$ cat src/rtl/percount.sv
// rtl/percount.sv - tap-button period counter feeding per2bpm
//
// Purpose:
//   Counts time pulses between two successive rising edges of the debounced
//   tap button. It reports the interval clamped to [BTN_PER_MIN..BTN_PER_MAX]
//   together with a one-cycle strobe. An interval longer than BTN_PER_MAX is
//   discarded, and the next press starts a new measurement.
//
// Ports:
//   clk_i          in   1          system clock, rising edge
//   rst_i          in   1          synchronous reset, active-low
//   tp_i           in   1          time pulse, one clk_i cycle per tp
//   btn_i          in   1          debounced button level, 1 = pressed
//   btn_per_o      out  PER_WIDTH  last measured period in tp
//   btn_per_valid  out  1          one-cycle strobe, btn_per_o new this cycle

module percount #(
    parameter int PER_WIDTH   = 16,
    parameter int BTN_PER_MIN = 240,
    parameter int BTN_PER_MAX = 2000
) (
    input  logic                 clk_i,
    input  logic                 rst_i,
    input  logic                 tp_i,
    input  logic                 btn_i,
    output logic [PER_WIDTH-1:0] btn_per_o,
    output logic                 btn_per_valid
);

    localparam logic [PER_WIDTH-1:0] PER_MIN = PER_WIDTH'(BTN_PER_MIN);
    localparam logic [PER_WIDTH-1:0] PER_MAX = PER_WIDTH'(BTN_PER_MAX);

    typedef enum logic {
        ST_IDLE  = 1'b0,
        ST_COUNT = 1'b1
    } state_t;

    state_t                 r_state;
    state_t                 w_state_nxt;
    logic [PER_WIDTH-1:0]   r_cnt;
    logic [PER_WIDTH-1:0]   w_cnt_nxt;
    logic [PER_WIDTH-1:0]   r_per;
    logic [PER_WIDTH-1:0]   w_per_nxt;
    logic                   r_valid;
    logic                   w_valid_nxt;
    logic                   r_btn_old;
    logic                   w_rise;

    assign w_rise = btn_i & ~r_btn_old;

    always_comb begin
        w_state_nxt = r_state;
        w_cnt_nxt   = r_cnt;
        w_per_nxt   = r_per;
        w_valid_nxt = 1'b0;
        case (r_state)
            ST_IDLE: begin
                w_cnt_nxt = '0;
                if (w_rise) begin
                    w_state_nxt = ST_COUNT;
                end
            end
            ST_COUNT: begin
                if (w_rise) begin
                    // A press wins over a coincident tick, so the tick is dropped.
                    w_cnt_nxt   = '0;
                    w_per_nxt   = (r_cnt < PER_MIN) ? PER_MIN : r_cnt;
                    w_valid_nxt = 1'b1;
                end else if (tp_i) begin
                    // Compare before incrementing so the counter can never wrap.
                    if (r_cnt == PER_MAX) begin
                        w_state_nxt = ST_IDLE;
                        w_cnt_nxt   = '0;
                    end else begin
                        w_cnt_nxt = r_cnt + 1'b1;
                    end
                end
            end
            default: begin
                w_state_nxt = ST_IDLE;
                w_cnt_nxt   = '0;
            end
        endcase
    end

    always_ff @(posedge clk_i) begin
        if (!rst_i) begin
            r_state   <= ST_IDLE;
            r_cnt     <= '0;
            r_per     <= '0;
            r_valid   <= 1'b0;
            // Start high so that a button held through reset does not register as a press.
            r_btn_old <= 1'b1;
        end else begin
            r_state   <= w_state_nxt;
            r_cnt     <= w_cnt_nxt;
            r_per     <= w_per_nxt;
            r_valid   <= w_valid_nxt;
            r_btn_old <= btn_i;
        end
    end

    assign btn_per_o     = r_per;
    assign btn_per_valid = r_valid;

endmodule

$ cat config.mk
export PLATFORM = ihp-sg13g2
export DESIGN_NAME = percount
export DESIGN_NICKNAME = d
export VERILOG_FILES = /design/src/rtl/percount.sv
export SDC_FILE = /design/constraint.sdc
export NUM_CORES = 1
export LEC_CHECK = 0
export BUFFER_PORTS_ARGS = -buffer_cell sg13g2_buf_2
export CAP_MARGIN = 0
export CORE_UTILIZATION = 35
export DETAILED_ROUTE_END_ITERATION = 16
export GPL_TIMING_DRIVEN = 1
export PLACE_DENSITY = 0.64
export SETUP_SLACK_MARGIN = 0.4
export SLEW_MARGIN = 20
export SYNTH_ARGS = -nofsm -noshare
export SYNTH_HDL_FRONTEND = slang
export SYNTH_SLANG_ARGS = --single-unit
$ cat constraint.sdc
create_clock -name clk_i -period 1.4 [get_ports clk_i]
set_clock_uncertainty 0.1 [all_clocks]
set_input_delay 0.07 -clock clk_i [delete_from_list [all_inputs] [get_ports clk_i]]
set_output_delay 0.07 -clock clk_i [all_outputs]
set_load 0.01 [all_outputs]
Yosys cells after proc, flatten, opt, wreduce, memory -nomap -nowiden
Cells that the tools add are included.
{"block": "word_totals", "reg_bits": 35, "out_inout_bits": 17}
{"block": "classes", "mux": 10, "add_sub_neg": 1, "n_lt_le_gt_ge": 1, "reduce_logical": 2, "eq_ne": 2, "n_bitwise": 3}
{"op": "16-bit 2-to-1 mux", "count": 4}
{"op": "16-bit one-hot mux with 2 select lines", "count": 1}
{"op": "16-bit by 1-bit adder with 16-bit output (second input constant)", "count": 1}
{"op": "16-bit by 11-bit == test with 1-bit output (second input constant)", "count": 1}
{"op": "16-bit by 8-bit < comparator with 1-bit output (second input constant)", "count": 1}
{"op": "1-bit 2-to-1 mux", "count": 4}
{"op": "2-bit AND reduction", "count": 2}
{"op": "3-bit by 2-bit inequality test with 1-bit output (second input constant)", "count": 1}
{"op": "1-bit inverter", "count": 2}
{"op": "1-bit one-hot mux with 2 select lines", "count": 1}
{"op": "1-bit AND", "count": 1}

Depth between registers and ports, before layout
Gate-level depths: netlist of run 1.
{"block": "logic_depth", "depth_word": 5, "ltp_mapped": 6, "depth_no_buf": 4}

Least setup slack after synthesis of run 1
Ideal clock, no wire load.
{"block": "synth_path", "path_type": "flip-flop to flip-flop", "start": "register r_cnt[5]", "end": "register r_cnt[12]", "t_arrival_ps": 906, "stages_incl_launch_ff": 7, "required_time_ps": 1170, "synth_period_minus_slack_ps": 1136, "setup_slack_ps": 264, "setup_ps": 130, "path_cell_list": "dfrbpq_1 > buf_8 > and4_1 > buf_8 > nand4_1 > or3_1 > a21oi_1"}
{"block": "synth_between", "elab_chain_len": 5, "elab_cells_between_ends": 6, "classes_between": "add/sub: 1; eq/ne: 1; mux: 4"}
{"item": "from (decl)", "line": "40", "rtl": "logic [PER_WIDTH-1:0] r_cnt;"}
{"item": "from (signal assigned)", "line": "96", "rtl": "r_cnt <= w_cnt_nxt;"}
{"item": "16-bit by 1-bit adder with 16-bit output / 16-bit by 11-bit == test with 1-bit output (equally long branches)", "line": "75, 71"}
{"item": "16-bit 2-to-1 mux *", "line": "71", "rtl": "if (r_cnt == PER_MAX) begin"}
{"item": "16-bit 2-to-1 mux *", "line": "69", "rtl": "end else if (tp_i) begin"}
{"item": "16-bit 2-to-1 mux *", "line": "64", "rtl": "if (w_rise) begin"}
{"item": "16-bit one-hot mux with 2 select lines *", "line": "56", "rtl": "case (r_state)"}
Every way passes the cells marked *; elsewhere a longest branch is shown, timed or not. The select of a mux whose other input is x is not followed.
A chain may end at the register's enable or synchronous reset.

Worst setup path after layout of run 1
{"block": "layout_path", "start": "register r_cnt[13]", "end": "register r_cnt[6]"}
{"block": "layout_between", "elab_chain_len": 5}
{"item": "16-bit by 11-bit == test with 1-bit output", "line": "71"}
{"item": "16-bit 2-to-1 mux", "line": "71"}
{"item": "16-bit 2-to-1 mux", "line": "69"}
{"item": "16-bit 2-to-1 mux", "line": "64"}
{"item": "16-bit one-hot mux with 2 select lines", "line": "56"}
Every way passes these cells. The select of a mux whose other input is x is not followed.

==> flow_metrics.tcl, run 1 <==
set metrics [dict create \
    yosys.area_share.simple_pct 23.2 \
    period_minus_slack_ns 1.14 \
    synth_area_sq_um 3090 \
    ctsHtreeMaxLevel 3 \
    max_freq_mhz 879 \
    leakage_nw 292 \
    drv_fanout 0 \
    dp_hpwl_mm 3.91 \
    synthCells 182 \
    cp.required_ns 1.40 \
    setup_ws_ns 0.263 \
    vias 1508 \
    start_util_pct 36.4 \
    clk_pin_slew_ns 0.04 \
    clock_latency_ns 0.22 \
    drt-vias-per-instance 5.31 \
    pre_cts_ws_ns 0.143 \
    final_nets 285 \
    tritoncts "done" \
    relSlewSlack_pct 93.1 \
    critPathArrivalTime_ns 1.14 \
    core_area_sq_um 8490 \
    synth_ff_type "dfrbpq_1" \
    die_h_um 129 \
    cts_buffer_depth 2 \
    total_power_mw 1.90 \
    dieArea_sq_um 16600 \
    layout_common_cells "tiehi, buf_2, buf_1" \
    fin_crit_sh_pct 81.2 \
    synth_xor_area_share_pct 2.35 \
    whs_ns 0.0352 \
    die_x_um 129 \
    syn2layout_area_growth_pct 31.4 \
    avgRoutedWirePerCell_um 21.1 \
    synth_comb_area_leader "simple AND/OR/NAND/NOR gates" \
    end_kind "register" \
    cts.sinks 35 \
    fin_util_pct 47.9 \
    status "finished, final reports clean" \
    yosysUniqueCellTypes 26 \
    drtIter0Drc 107 \
    taps 0 \
    tightestPinTransition_ns 0.174 \
    yosys_warnings 1 \
    drt_first_pass_iters 4 \
    worstSetupPathType "register to register" \
    synth_mux_area_share_pct 0.587 \
    antenna_found_initial 0 \
    diodes 0 \
    mostFrequentLayoutCell "tiehi" \
    filler_cell_count 515 \
    synth_compound_area_share_pct 12.8 \
    rsz0062_at_grt "true" \
    synth-seq-cells 35 \
    crit_path_max_fanout 6 \
    finalMaxSlewViolations 0 \
    cp-start-kind "register" \
    ant_nets 0 \
    portBuffers 20 \
    drcViolationCount 0 \
    routed_wl_mm 5.98 \
    ir_worst_vdd_mv 2.39 \
    tns_ns 0 \
    synth_seq_area_share_pct 55.4 \
    tritoncts.num_buffers 9 \
    io_pins 21 \
    grt_overflow 0 \
    grt_pass1_vias 1526 \
    cts-root-buf "buf_4" \
    grt.total_usage_pct 5.29 \
    setup_viol 0 \
    maxCapViolCount 0 \
    syn_area_per_cell_sq_um 17.0 \
    gp_congestion 0.472 \
    grt_max_degree 9 \
    layout-drive-gt1-share_pct 25.4 \
    grt_pass1_wl_mm 9.51 \
    hold_path.class "primary input to register" \
    num_rows 24 \
    p_per_area_nw_per_um2 466 \
    hold_violations 0 \
]
-- layer usage --
metal   wire [um]  GRT usage, %  vias up
Metal4        161         0.201        0
Metal3       2490          8.45       34
Metal1          -             -      822
Metal5          0             0        -
Metal2       3330          13.0      652
-- cell usage after synthesis, types with 3 or more instances --
cell type,instances,share of area (%)
inv_1,11,1.9
or3_1,5,2.1
buf_1,4,0.94
buf_8,3,2.3
and2_1,3,0.88
a21oi_1,22,6.5
o21ai_1,19,5.6
nor2_1,10,2.3
nand2b_1,3,0.88
xnor2_1,5,2.3
dfrbpq_1,35,55
nand2_1,24,5.6
nand4_1,8,2.8
nand3_1,13,3.8
-- where the power goes --
group          switching, mW  internal, mW
Clock                  0.240         0.246
Combinational         0.0324        0.0188
Sequential           0.00249          1.36
Total                  0.275          1.62
-- flip-flops by register name, summed over array words and instances, names as in the netlist --
name / flops
btn_per_o: 16
r_cnt: 16
btn_per_valid: 1
r_btn_old: 1
r_state: 1
-- cell type report --
class | instances | area (sq um) | area share, %
clock buffer | 9 | 131 | 3.21
clock inverter | 5 | 27.2 | 0.670
timing repair buffer | 62 | 562 | 13.8
multi-input combinational | 127 | 1290 | 31.7
tie | 35 | 254 | 6.25
inverter | 11 | 61.7 | 1.52
sequential | 35 | 1740 | 42.8
-- metrics by stage --
step | area (sq um) | std cells
after CTS | 3900 | 275
after global routing | 4060 | 284
after floorplan | 3360 | 216
after global placement | 3500 | 237
after detailed placement | 3500 | 237
final | 4060 | 284
-- worst paths after layout --
kind	start	end	cells past startpoint	slack [ns]
setup / recovery	r_cnt[13]	r_cnt[6]	5	0.26
hold / removal	btn_i	r_state	3	0.04
setup reg to reg	r_cnt[13]	r_cnt[6]	5	0.26
hold reg to reg	btn_per_o[3]	btn_per_o[3]	2	0.19
-- logic make-up after synthesis --
family | Yosys count
XOR/XNOR | 5
AND/OR/NAND/NOR | 78
buffers and inverters | 19
multiplexers | 1
other | 1
flip-flops | 35
AO/OA/AOI/OAI | 43
-- critical path, stage by stage, from the launching register on --
cell	delay, ns
dfrbpq_2	0.20
nor4_2	0.17
nand4_1	0.19
o21ai_1	0.16
buf_4	0.16
a21oi_1	0.04
-- timing repair --
item,in CTS,in global routing
gates resized for setup,18,16
pin swaps,16,14
setup endpoints to repair,31,31
endpoints found under the hold margin,8,3
hold buffers,3,2
setup buffers,21,7
No activity file was read; power rests on OpenSTA's default activity.
==> run 2, diff against run 1 <==
==> constraint.sdc (replaced) <==
create_clock -name clk_i -period 1.2 [get_ports clk_i]
set_clock_uncertainty 0.1 [all_clocks]
set_input_delay 0.06 -clock clk_i [delete_from_list [all_inputs] [get_ports clk_i]]
set_output_delay 0.06 -clock clk_i [all_outputs]
set_load 0.01 [all_outputs]
==> run 2 against run 1 <==
  * The flow now finishes with violations (hold timing)
  * Routed wire length is 4.0% lower
  * Clock power up 22%
  * Maximum frequency grew 1.7%
  * Sequential share of layout area fell by 1.4 points
  * Die area stayed put
  * Non-clock buffer count rose by 3
  * Register-to-register slack got worse by 0.18 ns
  * Via count down 0.13%
  * Cell count grew 1.8%
  * Utilization up 1.6 points
  * Largest cell class unchanged
  * Highest routed layer is now Metal5
==> flow_metrics.tcl, run 2 (same netlist as run 1, synthesis figures left out) <==
set metrics [dict create \
    status "complete, but fails checks" \
    violations "hold timing" \
    startpoint "r_cnt[8]" \
    period_minus_slack_ns 1.12 \
    diodes 0 \
    cpMaxStageDelayCell "dfrbpq_2" \
    clock_latency_ns 0.23 \
    end_kind "register" \
    grt_overflow 0 \
    cts.sinks 35 \
    wl_metal4_um 115 \
    cpPeakStageDelay_ns 0.23 \
    hold_depth 2 \
    avgRoutedWirePerCell_um 19.9 \
    drt-vias-per-instance 5.21 \
    syn2layout_area_growth_pct 35.7 \
    reg2reg_slack_ns 0.08 \
    cp.required_ns 1.21 \
    num_rows 24 \
    whs_ns -0.0500 \
    wl_metal2_mm 3.33 \
    grt_pass1_vias 1503 \
    gp_congestion 0.453 \
    max_freq_mhz 894 \
    antenna_found_initial 0 \
    total_power_mw 2.24 \
    cpLargestDelayFamily "simple AND/OR/NAND/NOR gates" \
    final-seq-area_sq_um 1740 \
    finalMaxSlewViolations 0 \
    hold_path.class "primary input to register" \
    rsz0062_at_grt "true" \
    clk_pin_slew_ns 0.04 \
    worstSetupPathType "register to register" \
    fin_crit_sh_pct 93.2 \
    crit_end "r_cnt[10]" \
    drv_fanout 0 \
    maxCapViolCount 0 \
    cts_buffer_depth 2 \
    dieArea_sq_um 16600 \
    routed_wl_mm 5.75 \
    tritoncts "done" \
    setup_viol 0 \
    core_area_sq_um 8490 \
    start_util_pct 36.4 \
    path_cells "nand3_1 > or3_1 > o21ai_1 > buf_4 > a21oi_1" \
    vias 1506 \
    layout-drive-gt1-share_pct 30.4 \
    ir_worst_vdd_mv 3.68 \
    layout_common_cells "tiehi, buf_1, buf_2" \
    filler_cell_count 501 \
    ant_nets 0 \
    hold_violations 6 \
    crit_path_max_fanout 8 \
    ctsHtreeMaxLevel 3 \
    reg2reg_to "r_cnt[10]" \
    multiInputGateArea_sq_um 1350 \
    drt_first_pass_iters 4 \
    crit_cells 5 \
    dp_hpwl_mm 3.88 \
    cp_num_buf_inv 1 \
    leakage_nw 288 \
    io_pins 21 \
    cts-root-buf "buf_4" \
    critPathArrivalTime_ns 1.13 \
    grt_pass1_wl_mm 8.96 \
    grt.total_usage_pct 4.94 \
    grt_max_degree 9 \
    r2r-start "r_cnt[8]" \
    hold_buffers 2 \
    portBuffers 20 \
    die_x_um 129 \
    mostFrequentLayoutCell "tiehi" \
    relSlewSlack_pct 92.2 \
    wl_metal3_mm 2.28 \
    p_per_area_nw_per_um2 534 \
    drcViolationCount 0 \
    final_nets 288 \
    r2r_cells 5 \
    taps 0 \
    cp-start-kind "register" \
    tns_ns 0 \
    tightestPinTransition_ns 0.196 \
    tritoncts.num_buffers 9 \
    die_h_um 129 \
    drtIter0Drc 76 \
]
-- run 2: worst min path at each step --
stage | start | endpoint | slack (ns)
finish | rst_i | r_btn_old | -0.05
global placement | btn_i | r_btn_old | 0.14
CTS | rst_i | r_btn_old | -0.06
global route | rst_i | r_btn_old | -0.06
detailed placement | btn_i | r_btn_old | 0.13
floorplan | btn_i | r_btn_old | 0.06
-- run 2: metal layers --
| layer | GRT usage [%] | vias up | share of wire (%) |
|---|---|---|---|
| Metal5 | 0 | - | 0.31 |
| Metal1 | - | 837 | - |
| Metal2 | 12.8 | 639 | 58 |
| Metal3 | 7.59 | 28 | 40 |
| Metal4 | 0 | 2 | 2.0 |
-- run 2: power by group --
| part | total (mW) | switching [mW] | internal (mW) |
|---|---|---|---|
| registers | 1.59 | 0.00375 | 1.58 |
| logic | 0.0628 | 0.0389 | 0.0239 |
| clock network | 0.595 | 0.289 | 0.306 |
| total | 2.24 | 0.332 | 1.91 |
-- run 2: per-stage QoR --
stage          utilization (%)  hold WS (ns)  instances  setup slack, ns  area (sq um)
2_1_floorplan                -        0.0568        216           0.0641          3390
3_3_place_gp              42.0         0.136        244           0.0431          3570
3_5_place_dp              42.0         0.135        244           0.0457          3570
4_1_cts                   47.6       -0.0555        283           0.0840          4040
5_1_grt                   49.4       -0.0554        289          0.00642          4200
6_report                  49.4       -0.0500        289           0.0818          4200
-- run 2: cell type report --
| type | count | share of cell area (%) |
|---|---|---|
| tie | 35 | 6.05 |
| clock inverter | 5 | 0.648 |
| sequential | 35 | 41.4 |
| clock buffer | 11 | 3.46 |
| multi-input combinational | 127 | 32.1 |
| timing repair buffer | 65 | 15.0 |
| inverter | 11 | 1.43 |
-- run 2: worst register-to-register path: cells and delay by family (launching register included) --
kind	cells	stage delay, ns
DFF	1	0.23
AOI/OAI and AO/OA	2	0.15
and+or+nand+nor	2	0.37
buffers and inverters	1	0.15
-- run 2: timing repair --
item,CTS,global route
gates resized for setup,24,25
endpoints found under the setup margin,33,33
pin swaps,19,11
gates cloned,0,0
setup buffers,21,6
hold endpoints to repair,7,6
==> run 3, diff against run 2 <==
--- a/config.mk
+++ b/config.mk
@@ -7,6 +7,7 @@
 export LEC_CHECK = 0
 export BUFFER_PORTS_ARGS = -buffer_cell sg13g2_buf_2
 export CAP_MARGIN = 0
+export CORE_MARGIN = 17
 export CORE_UTILIZATION = 35
 export DETAILED_ROUTE_END_ITERATION = 16
 export GPL_TIMING_DRIVEN = 1
==> run 3 against run 2 <==
  * The flow still finishes with violations (hold timing)
  * Design area about the same
  * Non-clock buffer count rose by 3
  * Count of clock-buffer cells in the layout is 2 lower
  * Sequential share of layout area grew 0.12 points
  * Worst setup slack improved by 0.036 ns
  * Clock power fell by 5.4%
  * Critical path type unchanged
  * Largest cell class unchanged
  * Register-to-register slack improved by 0.04 ns
==> flow_metrics.tcl, run 3 (same netlist as run 1, synthesis figures left out) <==
set metrics [dict create \
    status "complete, but fails checks" \
    violations "hold timing" \
    pre_cts_ws_ns 0.0524 \
    p_per_area_nw_per_um2 526 \
    clk_pin_slew_ns 0.04 \
    r2r-start "r_cnt[7]" \
    hold_violations 7 \
    vias 1550 \
    placedCellCount 246 \
    io_pins 21 \
    num_rows 24 \
    avgRoutedWirePerCell_um 19.9 \
    cts.sinks 35 \
    cts-root-buf "buf_4" \
    maxCapViolCount 0 \
    layout_common_cells "tiehi, buf_1, buf_2" \
    setup_ws_ns 0.117 \
    gp_congestion 0.452 \
    grt_max_degree 9 \
    ctsHtreeMaxLevel 3 \
    tritoncts "done" \
    r2r_cells 6 \
    hold_depth 2 \
    dieArea_sq_um 16400 \
    cp.required_ns 1.21 \
    worstHoldStart "rst_i" \
    drt_first_pass_iters 4 \
    grt_pass1_wl_mm 9.01 \
    tightestPinTransition_ns 0.221 \
    diodes 0 \
    cp-start-kind "register" \
    crit_path_max_fanout 3 \
    period_minus_slack_ns 1.08 \
    drv_fanout 0 \
    layout-drive-gt1-share_pct 30.3 \
    core_area_sq_um 8490 \
    hold_path.class "primary input to register" \
    tritoncts.num_buffers 9 \
    relSlewSlack_pct 91.2 \
    ir_worst_vdd_mv 3.65 \
    grt_overflow 0 \
    rsz0062_at_grt "true" \
    ant_nets 0 \
    final_cells 290 \
    finalMaxSlewViolations 0 \
    routed_wl_mm 5.78 \
    drt-vias-per-instance 5.34 \
    die_h_um 128 \
    hold_path_end "r_btn_old" \
    tns_ns 0 \
    taps 0 \
    multiInputGateArea_sq_um 1340 \
    filler_cell_count 495 \
    grt_pass1_vias 1514 \
    drtIter0Drc 108 \
    worstSetupPathType "register to register" \
    syn2layout_area_growth_pct 35.6 \
    fin_crit_sh_pct 90.2 \
    die_x_um 128 \
    clock_latency_ns 0.23 \
    leakage_nw 290 \
    dp_hpwl_mm 3.88 \
    whs_ns -0.0546 \
    cts_buffer_depth 2 \
    final-seq-area_sq_um 1740 \
    grt.total_usage_pct 5.08 \
    critPathArrivalTime_ns 1.10 \
    max_freq_mhz 924 \
    drcViolationCount 0 \
    hold_buffers 1 \
    start_util_pct 36.4 \
    setup_viol 0 \
    end_kind "register" \
    reg2reg_slack_ns 0.12 \
    mostFrequentLayoutCell "tiehi" \
    final_nets 291 \
    reg2reg_to "r_cnt[14]" \
    antenna_found_initial 0 \
    portBuffers 20 \
]
run 3: changes by cell type in the layout (fill, tap and decap cells not counted), moves of 2 or more:
cell      change
nand2_1       +4
nand2_2       -4
nor2_1        +4
nor2_2        -4
a21oi_1       -3
a21oi_2       +3
buf_4         +2
dfrbpq_1      -2
dfrbpq_2      +2
run 3: layout make-up:
| cell class | instances | share of cell area, % |
|---|---|---|
| Sequential cell | 35 | 41.5 |
| Clock buffer | 9 | 3.11 |
| Clock inverter | 5 | 0.649 |
| Tie cell | 35 | 6.06 |
| Inverter | 11 | 1.43 |
| Timing Repair Buffer | 68 | 15.3 |
| Multi-Input combinational cell | 127 | 32.0 |
run 3: layer usage:
layer	up-vias	wire length (um)	GRT usage, %	share of wire [%]
Metal1	842	-	-	-
Metal2	682	3390	13.7	59
Metal3	26	2280	7.38	40
Metal4	0	107	0	1.9
Metal5	-	0	0	0
run 3: where the power goes:
| group | switching (mW) | internal [mW] |
|---|---|---|
| sequential | 0.00321 | 1.58 |
| combinational | 0.0375 | 0.0194 |
| clock | 0.276 | 0.287 |
run 3: critical path, cell delays in order, from the launching register on:
cell,delay (ns)
dfrbpq_2,0.19
buf_1,0.08
nand4_1,0.19
nor4_2,0.16
buf_1,0.12
xnor2_1,0.09
nor2_1,0.04
run 3: worst max path at each step:
stage,depth (start not counted),start,slack (ns),end
5_1_grt,6,r_cnt[14],0.03,btn_per_o[7]
3_3_place_gp,4,r_cnt[1],0.06,r_cnt[9]
3_5_place_dp,4,r_cnt[1],0.05,r_cnt[10]
4_1_cts,6,r_cnt[13],0.15,btn_per_o[5]
2_1_floorplan,6,r_cnt[5],0.06,r_cnt[12]
6_report,6,r_cnt[7],0.12,r_cnt[14]
run 3: repair_timing:
action / CTS / global route
pin swaps: 20 / 18
setup buffers: 21 / 8
setup endpoints to repair: 33 / 34
endpoints found under the hold margin: 6 / 7
gates resized for setup: 19 / 30
run 3: through the flow:
stage                     util [%]  hold slack, ns  power (mW)  instance area (sq um)
after floorplan                  -          0.0568        1.63                   3390
after global placement        42.2           0.134        1.65                   3580
after detailed placement      42.2           0.142        1.65                   3580
after CTS                     46.8         -0.0782        2.22                   3970
after global routing          49.4         -0.0631        2.29                   4190
final                         49.4         -0.0546        2.21                   4190
